===== src/rtl/muldiv_pkg.sv =====
// Shared encodings for the HI/LO multiply/divide unit.
// Latency: none (definitions only).
// Backpressure: none (definitions only).
package muldiv_pkg;

    localparam logic [1:0] OP_MULT  = 2'b00;
    localparam logic [1:0] OP_MULTU = 2'b01;
    localparam logic [1:0] OP_DIV   = 2'b10;
    localparam logic [1:0] OP_DIVU  = 2'b11;

    typedef enum logic [1:0] {
        ST_IDLE = 2'd0,
        ST_CALC = 2'd1,
        ST_FIX  = 2'd2
    } state_t;

    function automatic int cnt_w(input int width);
        return $clog2(width + 1);
    endfunction

endpackage


===== src/rtl/muldiv_step.sv =====
// One radix-2 iteration: shift-add for multiply, restoring subtract for divide.
// Latency: combinational.
// Backpressure: none; the caller registers the result every CALC cycle.
module muldiv_step #(
    parameter int WIDTH = 32
) (
    input  logic                 div_mode,
    input  logic [2*WIDTH-1:0]   part,
    input  logic [WIDTH-1:0]     opnd,
    output logic [2*WIDTH-1:0]   nxt,
    output logic                 qbit
);

    logic [WIDTH:0] sum;
    logic [WIDTH:0] rem_sh;
    logic [WIDTH:0] diff;

    always_comb begin
        sum    = {1'b0, part[2*WIDTH-1:WIDTH]} + (part[0] ? {1'b0, opnd} : '0);
        // remainder shifted left with the next dividend bit pulled in
        rem_sh = part[2*WIDTH-1:WIDTH-1];
        diff   = rem_sh - {1'b0, opnd};
        qbit   = 1'b0;
        nxt    = {sum, part[WIDTH-1:1]};
        if (div_mode) begin
            qbit = (rem_sh >= {1'b0, opnd});
            nxt  = {(qbit ? WIDTH'(diff) : WIDTH'(rem_sh)), part[WIDTH-2:0], 1'b0};
        end
    end

endmodule


===== src/rtl/muldiv_unit.sv =====
// Iterative MULT/MULTU/DIV/DIVU unit owning HI/LO, one radix-2 step per clock.
// Latency: busy for WIDTH+1 cycles after launch, done pulse and new HI/LO after edge WIDTH+2.
// Backpressure: stall_o holds dependent/new instructions while busy; start while busy is dropped.
module muldiv_unit
    import muldiv_pkg::*;
#(
    parameter int WIDTH = 32
) (
    input  logic             clk,
    input  logic             rst_n,
    input  logic             start,
    input  logic [1:0]       op,
    input  logic [WIDTH-1:0] rs_val,
    input  logic [WIDTH-1:0] rt_val,
    input  logic             hi_we,
    input  logic             lo_we,
    input  logic [WIDTH-1:0] wdata,
    input  logic             mf_req,
    input  logic             flush,
    output logic [WIDTH-1:0] hi,
    output logic [WIDTH-1:0] lo,
    output logic             busy,
    output logic             done,
    output logic             stall_o
);

    localparam int CW = cnt_w(WIDTH);

    state_t             state, state_nxt;
    logic               launch;
    logic [CW-1:0]      cnt;
    logic [2*WIDTH-1:0] part;
    logic [2*WIDTH-1:0] step_nxt;
    logic               step_q;
    logic [WIDTH-1:0]   opnd;
    logic               is_div, neg_res, neg_rem, div0;

    logic               op_div, op_signed, sgn_a, sgn_b;
    logic [WIDTH-1:0]   mag_a, mag_b;
    logic [2*WIDTH-1:0] prod;
    logic [WIDTH-1:0]   res_hi, res_lo;
    logic               wr_ok, fix_wr;

    assign op_div    = (op == OP_DIV) || (op == OP_DIVU);
    assign op_signed = (op == OP_MULT) || (op == OP_DIV);
    assign sgn_a     = op_signed & rs_val[WIDTH-1];
    assign sgn_b     = op_signed & rt_val[WIDTH-1];
    assign mag_a     = sgn_a ? -rs_val : rs_val;
    assign mag_b     = sgn_b ? -rt_val : rt_val;

    assign wr_ok   = (state == ST_IDLE) && !start;
    assign fix_wr  = (state == ST_FIX) && !flush;
    assign stall_o = busy & (mf_req | start | hi_we | lo_we);

    always_comb begin
        state_nxt = state;
        launch    = 1'b0;
        case (state)
            ST_IDLE: if (start) begin
                state_nxt = ST_CALC;
                launch    = 1'b1;
            end
            ST_CALC: if (cnt == CW'(WIDTH - 1)) state_nxt = ST_FIX;
            ST_FIX:  state_nxt = ST_IDLE;
            default: state_nxt = ST_IDLE;
        endcase
        if (flush) begin
            state_nxt = ST_IDLE;
            launch    = 1'b0;
        end
    end

    always_ff @(posedge clk) begin
        if (!rst_n) state <= ST_IDLE;
        else        state <= state_nxt;
    end

    muldiv_step #(.WIDTH(WIDTH)) u_step (
        .div_mode (is_div),
        .part     (part),
        .opnd     (opnd),
        .nxt      (step_nxt),
        .qbit     (step_q)
    );

    // Magnitudes are corrected here; a zero divisor leaves rem = |dividend|,
    // so the signed remainder restores rs_val and only LO needs forcing.
    always_comb begin
        prod   = neg_res ? -part : part;
        res_hi = prod[2*WIDTH-1:WIDTH];
        res_lo = prod[WIDTH-1:0];
        if (is_div) begin
            res_hi = neg_rem ? -part[2*WIDTH-1:WIDTH] : part[2*WIDTH-1:WIDTH];
            res_lo = div0 ? '1 : (neg_res ? -part[WIDTH-1:0] : part[WIDTH-1:0]);
        end
    end

    always_ff @(posedge clk) begin
        if (!rst_n) begin
            hi      <= '0;
            lo      <= '0;
            busy    <= 1'b0;
            done    <= 1'b0;
            cnt     <= '0;
            part    <= '0;
            opnd    <= '0;
            is_div  <= 1'b0;
            neg_res <= 1'b0;
            neg_rem <= 1'b0;
            div0    <= 1'b0;
        end else begin
            done <= 1'b0;
            busy <= (state_nxt != ST_IDLE);
            if (launch) begin
                cnt     <= '0;
                is_div  <= op_div;
                neg_res <= sgn_a ^ sgn_b;
                neg_rem <= sgn_a;
                div0    <= op_div && (rt_val == '0);
                part    <= {{WIDTH{1'b0}}, (op_div ? mag_a : mag_b)};
                opnd    <= op_div ? mag_b : mag_a;
            end else if (state == ST_CALC) begin
                part <= step_nxt | {{(2*WIDTH-1){1'b0}}, step_q};
                cnt  <= cnt + CW'(1);
            end
            if (fix_wr) begin
                hi   <= res_hi;
                lo   <= res_lo;
                done <= 1'b1;
            end else if (wr_ok) begin
                if (hi_we) hi <= wdata;
                if (lo_we) lo <= wdata;
            end
        end
    end

endmodule


===== config.mk =====
export PLATFORM = ihp-sg13g2
export DESIGN_NAME = muldiv_unit
export DESIGN_NICKNAME = d
export VERILOG_FILES = /design/src/rtl/muldiv_pkg.sv /design/src/rtl/muldiv_step.sv /design/src/rtl/muldiv_unit.sv
export SDC_FILE = /design/constraint.sdc
export NUM_CORES = 1
export LEC_CHECK = 0
export ABC_CLOCK_PERIOD_IN_PS = 2300
export BUFFER_PORTS_ARGS = -buffer_cell sg13g2_buf_4
export CAP_MARGIN = 0
export CORE_MARGIN = 24
export CORE_UTILIZATION = 56
export CTS_CLUSTER_SIZE = 8
export DETAILED_ROUTE_END_ITERATION = 10
export PLACE_DENSITY = 0.78
export SLEW_MARGIN = 20
export SYNTH_ARGS = -nofsm -noshare
export SYNTH_HDL_FRONTEND = slang
export SYNTH_SLANG_ARGS = --single-unit

===== constraint.sdc =====
create_clock -name clk -period 2.3 [get_ports clk]
set_input_delay 0.46 -clock clk [delete_from_list [all_inputs] [get_ports clk]]
set_output_delay 0.46 -clock clk [all_outputs]
set_load 0.02 [all_outputs]

==> results of run 1 <==
## Yosys cell counts
cell	number
nand2_1	308
nor2_1	294
buf_1	268
o21ai_1	249
a21oi_1	227
dfrbpq_1	174
xnor2_1	146
inv_1	105
xor2_1	88
a221oi_1	75
nor3_1	67
nand3_1	62
a22oi_1	58
nand2b_1	56
and2_1	53
nor2b_1	52
buf_2	44
a21o_1	29
or2_1	28
nand3b_1	26
nor4_1	24
mux2_1	20
nand4_1	14
and3_1	12
buf_4	11
or4_1	11
and4_1	8
or3_1	7
nor4_2	5
nor3_2	3
a21oi_2	1
buf_8	1
nand2_2	1
nand2b_2	1
tiehi	1
## state kept, by name, indices dropped and copies added, names as in the netlist
register  count
part         64
hi           32
lo           32
opnd         32
cnt           6
state         2
busy          1
div0          1
done          1
is_div        1
neg_rem       1
neg_res       1
## cell type report
| cell class | count | share of cell area, % |
|---|---|---|
| repair buffers | 751 | 18.8 |
| flip-flops and latches | 174 | 22.3 |
| clock buffers | 49 | 3.93 |
| multi-input cells | 1925 | 50.0 |
| inverters | 105 | 1.49 |
| clock inverters | 14 | 0.199 |
| tie cells | 174 | 3.30 |
## tightest hold or removal path: cells and delay by family
| kind | cells | cell delay (ns) |
|---|---|---|
| AOI/OAI and AO/OA | 2 | 0.08 |
| buffers and inverters | 1 | 0.08 |
## metal layers
| layer | wire length (um) | vias to the layer above |
|---|---|---|
| Metal5 | 236 | - |
| Metal4 | 12300 | 46 |
| Metal3 | 35300 | 1468 |
| Metal2 | 43000 | 9239 |
| Metal1 | - | 9732 |
## what timing repair did
| item | CTS | global route |
|---|---|---|
| gates resized for setup | 28 | 86 |
| gates cloned | 0 | 0 |
| endpoints found under the setup margin | 39 | 56 |
| setup buffers | 58 | 48 |
| pin swaps | 28 | 69 |
## through the flow
| step | setup TNS, ns | area (sq um) | instances |
|---|---|---|---|
| 2_1_floorplan | -0.784 | 31900 | 2702 |
| 3_3_place_gp | -1.90 | 35500 | 3045 |
| 3_5_place_dp | -4.48 | 35500 | 3045 |
| 4_1_cts | -0.0100 | 37600 | 3166 |
| 5_1_grt | -9.95 | 38300 | 3192 |
| 6_report | -5.42 | 38300 | 3192 |
## cells by family after synthesis
| logic type | count (synthesis) | synth area share, % |
|---|---|---|
| muxes | 20 | 1.19 |
| DFF | 174 | 27.9 |
| xor gates and xnor gates | 234 | 11.1 |
| buffers and inverters | 429 | 10.2 |
| and+or+nand+nor | 1032 | 28.5 |
| AOI/OAI and AO/OA | 639 | 21.0 |
| other | 1 | 0.0238 |
## power by group
group,internal [mW],total (mW),switching (mW)
Sequential,4.27,4.36,0.0943
Clock,2.09,3.26,1.18
Combinational,0.995,2.25,1.25
Total,7.35,9.88,2.53
## path summary, 6_finish.rpt
check,to,slack (ns),cells past startpoint
max,part[57],-0.36,21
min,hi[27],0.27,3
max reg2reg,part[57],-0.36,21
min reg2reg,lo[3],0.31,2
==> metrics.yaml, run 1 <==
whs_ns: 0.274
cp-end-kind: "flop"
die_width_um: 281
synth.avg_cell_area_sq_um: 12.1
busiest_layer: "Metal2"
startpoint: "opnd[1]"
powerDensity_nw_per_um2: 258
crit_path_start_kind: "flop"
drv_fanout: 1
crit_fanout: 5
use_metal2_pct: 36.4
required_ns: 2.56
hp-class: "in2reg"
cts_tree: "built"
die_h_um: 281
ys.warnings.count: 1
initial_core_util_pct: 56.7
drive_gt1_share_pct: 12.2
holdCritStartpoint: "rst_n"
wl_per_cell_um: 28.5
postCtsHoldBufs: 0
crit_family: "compound AO/OA/AOI/OAI gates"
outcome: "finished with violations"
hold_violations: 0
synth_top_area_share_pct: 27.9
clkLatencyLatePin_ns: 0.38
fillers: 2668
hpwl_um: 72000
drt-initial-drc-count: 1726
post-route-period-util_pct: 116
grt_pass1_vias: 19000
synth_cell_types: 35
grt_overflow: 0
cpMaxStageDelayCell: "dfrbpq_2"
cts_max_level: 5
syn2layout_area_growth_pct: 25.5
grtUsagemetal4_pct: 3.44
register_area_sq_um: 8540
grt_start_max_net_pins: 17
crit_buf_inv: 8
worstPathArrival_ns: 2.92
clock-sinks: 174
via_per_inst: 6.42
diodes: 0
antenna_found_initial: 0
vias: 20500
portBuffers: 171
totalWireLength_um: 90800
ys_ff_latch: 174
worstMarginPinSlew_ns: 0.483
crit_chain: "buf_1 > buf_1 > nor2b_2 > a221oi_1 > buf_2 > nor2_1 > a221oi_1 > buf_2 > buf_8 > a221oi_1 > buf_2 > o21ai_1 > a21o_1 > buf_1 > a221oi_1 > buf_1 > nor2_1 > o21ai_1 > o21ai_1 > o21ai_1 > a21o_1"
cts_root_buffer: "buf_8"
synth_area_leaders: "dfrbpq_1, o21ai_1, nand2_1"
multi_input_area_sq_um: 19100
ant_nets: 0
nets: 3285
io_pins: 172
setup_viol: 39
core_sq_um: 53800
layout_common_cells: "buf_1, nor2_1, nand2_1"
num_tap_cells: 0
fmax_mhz: 376
dieArea_sq_um: 79200
drc: 0
rows: 61
crit_type: "reg2reg"
ir_drop_mv: 6.89
skew_ns: 0.0105
dr.pass1.iters: 6
clk_pin_slew_worst_paths_ns: 0.03
yosysTopAreaCell: "dfrbpq_1"
drv_slew: 0
ys_seq_area_share_pct: 27.9
r2r_start: "opnd[1]"
maxCapViolCount: 0
p_leak_nw: 1200
grt_use_total_pct: 14.5
grt_setup_unrepaired: "true"
syn_area_sq_um: 30500
setup_slack_ns: -0.359
cts_buffer_depth: 3
total_power_mw: 9.88
final_util_pct: 71.2
grt_pass1_wl_um: 136000
cts_made_buffers: 49
layout_commonest_cell: "buf_1"
use_metal3_pct: 20.2
min_period_ns: 2.66
preCtsSetupSlack_ns: -0.203
slew_headroom_pct: 80.7
gp_congestion: 0.657
violations: "fanout limit, setup timing"
synthCells: 2529
max_stage_delay_ns: 0.20
Note: power is estimated with default switching activity, not from simulation.
==> run 2: changes to the inputs <==
--- a/config.mk
+++ b/config.mk
@@ -8,8 +8,8 @@
 export ABC_CLOCK_PERIOD_IN_PS = 2300
 export BUFFER_PORTS_ARGS = -buffer_cell sg13g2_buf_4
 export CAP_MARGIN = 0
-export CORE_MARGIN = 24
 export CORE_UTILIZATION = 56
+export CTS_BUF_LIST = sg13g2_buf_16
 export CTS_CLUSTER_SIZE = 8
 export DETAILED_ROUTE_END_ITERATION = 10
 export PLACE_DENSITY = 0.78
==> run 2 against run 1 <==
Against the previous run: the flow still finishes with violations (fanout limit, setup timing); critical path type unchanged; wire length grew 3.0%; count of clock-buffer cells in the layout is the same; clock skew shrank 0.0034 ns; critical path depth shrank 5; largest power group is now clock.
==> metrics.yaml, run 2 (synthesis gave the netlist of run 1 again) <==
drc: 0  # unchanged
maxCapViolCount: 0  # unchanged
crit_fanout: 5  # unchanged
drt-initial-drc-count: 2105  # was 1726
required_ns: 2.45  # was 2.56 ns
dpl.cell_count: 3042  # was 3045
slew_headroom_pct: 76.4  # was 80.7%
cts_max_level: 5  # unchanged
skew_ns: 0.00707  # was 0.0105 ns
portBuffers: 171  # unchanged
hold_violations: 0  # unchanged
stdcell_count: 3195  # was 3192
clock-sinks: 174  # unchanged
swShare_pct: 24.4  # was 25.6%
die_width_um: 268  # was 281 um
worstPathArrival_ns: 2.68  # was 2.92 ns
num_tap_cells: 0  # unchanged
pwr-share-comb_pct: 21.2  # was 22.8%
dr.pass1.iters: 5  # was 6
outcome: "finished with violations"  # unchanged
regMostFlops: "part"  # unchanged
min_period_ns: 2.53  # was 2.66 ns
p_leak_nw: 1180  # was 1200 nW
die_h_um: 268  # was 281 um
dieArea_sq_um: 72000  # was 79200 sq um
layout_commonest_cell: "buf_1"  # unchanged
setup_slack_ns: -0.228  # was -0.359 ns
gp_congestion: 0.584  # was 0.657
grt_start_max_net_pins: 17  # unchanged
antenna_found_initial: 0  # unchanged
largest_reg_flops: 64  # unchanged
via_per_inst: 6.57  # was 6.42
crit_buf_inv: 3  # was 8
cts_buffer_depth: 3  # unchanged
grt_pass1_wl_um: 135000  # was 136000 um
syn2layout_area_growth_pct: 28.9  # was 25.5%
hpwl_um: 71200  # was 72000 um
drv_fanout: 1  # unchanged
powerDensity_nw_per_um2: 284  # was 258 nW/um^2
preCtsSetupSlack_ns: -0.171  # was -0.203 ns
initial_core_util_pct: 56.8  # was 56.7%
power_frac_clock_pct: 39.7  # was 33.0%
final_util_pct: 73.3  # was 71.2%
grt_pass1_vias: 19200  # was 19000
ant_nets: 0  # unchanged
postCtsHoldBufs: 0  # unchanged
vias: 21000  # was 20500
clkLatencyLatePin_ns: 0.29  # was 0.38 ns
max_stage_delay_ns: 0.25  # was 0.20 ns
cts_root_buffer: "buf_16"  # was buf_8
cpMaxStageDelayCell: "nand4_1"  # was dfrbpq_2
drv_slew: 0  # unchanged
nets: 3288  # was 3285
crit_family: "simple AND/OR/NAND/NOR gates"  # was compound AO/OA/AOI/OAI gates
p_sw_mw: 2.73  # was 2.53 mW
drive_gt1_share_pct: 12.0  # was 12.2%
ir_drop_mv: 10.0  # was 6.89 mV
fmax_mhz: 396  # was 376 MHz
internal_power_mw: 8.45  # was 7.35 mW
crit_path_start_kind: "flop"  # unchanged
cts_made_buffers: 49  # unchanged
cp-end-kind: "flop"  # unchanged
layout_common_cells: "buf_1, nor2_1, nand2_1"  # unchanged
core_sq_um: 53700  # was 53800 sq um
use_metal2_pct: 40.4  # was 36.4%
violations: "fanout limit, setup timing"  # unchanged
rows: 61  # unchanged
crit_type: "reg2reg"  # unchanged
grt_use_total_pct: 16.0  # was 14.5%
worstMarginPinSlew_ns: 0.593  # was 0.483 ns
cts_tree: "built"  # unchanged
totalWireLength_um: 93600  # was 90800 um
grtUsagemetal4_pct: 3.37  # was 3.44%
whs_ns: 0.307  # was 0.274 ns
diodes: 0  # unchanged
busiest_layer: "Metal2"  # unchanged
clk_pin_slew_worst_paths_ns: 0.02  # was 0.03 ns
seqPwrFrac_pct: 39.1  # was 44.2%
io_pins: 172  # unchanged
crit_chain: "xor2_1 > nor4_2 > nand4_1 > nor3_1 > a21oi_1 > nand2_2 > a221oi_1 > or4_1 > a21oi_2 > buf_8 > buf_16 > buf_16 > nand2_2 > xnor2_1 > a21oi_1 > nand2b_1"  # was buf_1 > buf_1 > nor2b_2 > a221oi_1 > buf_2 > nor2_1 > a221oi_1 > buf_2 > buf_8 > a221oi_1 > buf_2 > o21ai_1 > a21o_1 > buf_1 > a221oi_1 > buf_1 > nor2_1 > o21ai_1 > o21ai_1 > o21ai_1 > a21o_1
post-route-period-util_pct: 110  # was 116%
grt_overflow: 0  # unchanged
wl_per_cell_um: 29.3  # was 28.5 um
fin_setup_tns_ns: -4.05  # was -5.42 ns
grt_setup_unrepaired: "true"  # unchanged
setup_viol: 38  # was 39
hp-class: "reg2reg"  # was in2reg
use_metal3_pct: 22.3  # was 20.2%
-- run 2: cell types whose count changed in the layout (fill, tap and decap cells not counted), moves of 5 or more --
cell	previous run	this run
a21oi_1	217	211
a21oi_2	11	17
buf_1	481	506
buf_16	19	59
buf_2	73	49
buf_4	182	177
buf_8	45	12
-- run 2: cell type report --
class / count / area (sq um)
multi-input combinational: 1925 / 19200
fill: 2487 / 14400
sequential: 174 / 8540
timing repair buffer: 754 / 7420
clock buffer: 49 / 2220
tie: 174 / 1260
inverter: 105 / 572
clock inverter: 14 / 76.2
-- run 2: worst register-to-register path, stage by stage (launching register included) --
cell and delay (ns):
dfrbpq_1 0.21, xor2_1 0.12, nor4_2 0.20, nand4_1 0.25
nor3_1 0.23, a21oi_1 0.12, nand2_2 0.08, a221oi_1 0.09
or4_1 0.24, a21oi_2 0.12, buf_8 0.13, buf_16 0.09
buf_16 0.07, nand2_2 0.05, xnor2_1 0.14, a21oi_1 0.11
nand2b_1 0.14
-- run 2: repair_timing --
item	CTS	global route
pin swaps	33	96
resized for setup	37	97
setup endpoints to repair	38	50
setup buffers	57	48
-- run 2: worst paths after layout --
path	start	to	slack (ns)	depth (start not counted)
max reg2reg	part[50]	part[33]	-0.23	16
max	part[50]	part[33]	-0.23	16
min reg2reg	lo[25]	lo[25]	0.31	2
min	lo[25]	lo[25]	0.31	2
-- run 2: through the flow --
| step | power [mW] | area, sq um |
|---|---|---|
| after floorplan | 5.61 | 31900 |
| after global placement | 6.26 | 35500 |
| after detailed placement | 6.32 | 35500 |
| after CTS | 10.8 | 38400 |
| after global routing | 11.5 | 39300 |
| final | 11.2 | 39300 |
-- run 2: layer usage --
| layer | up-vias | wire, um |
|---|---|---|
| Metal1 | 9717 | - |
| Metal2 | 9540 | 43500 |
| Metal3 | 1677 | 36400 |
| Metal4 | 42 | 13600 |
| Metal5 | - | 153 |
-- run 2: power groups by stage --
stage / clock network (mW) / logic [mW] / registers (mW)
6_report: 4.44 / 2.37 / 4.37
5_1_grt: 4.58 / 2.53 / 4.38
4_1_cts: 4.42 / 2.06 / 4.36
3_5_place_dp: 0 / 1.93 / 4.39
3_3_place_gp: 0 / 1.87 / 4.39
2_1_floorplan: 0 / 1.25 / 4.36
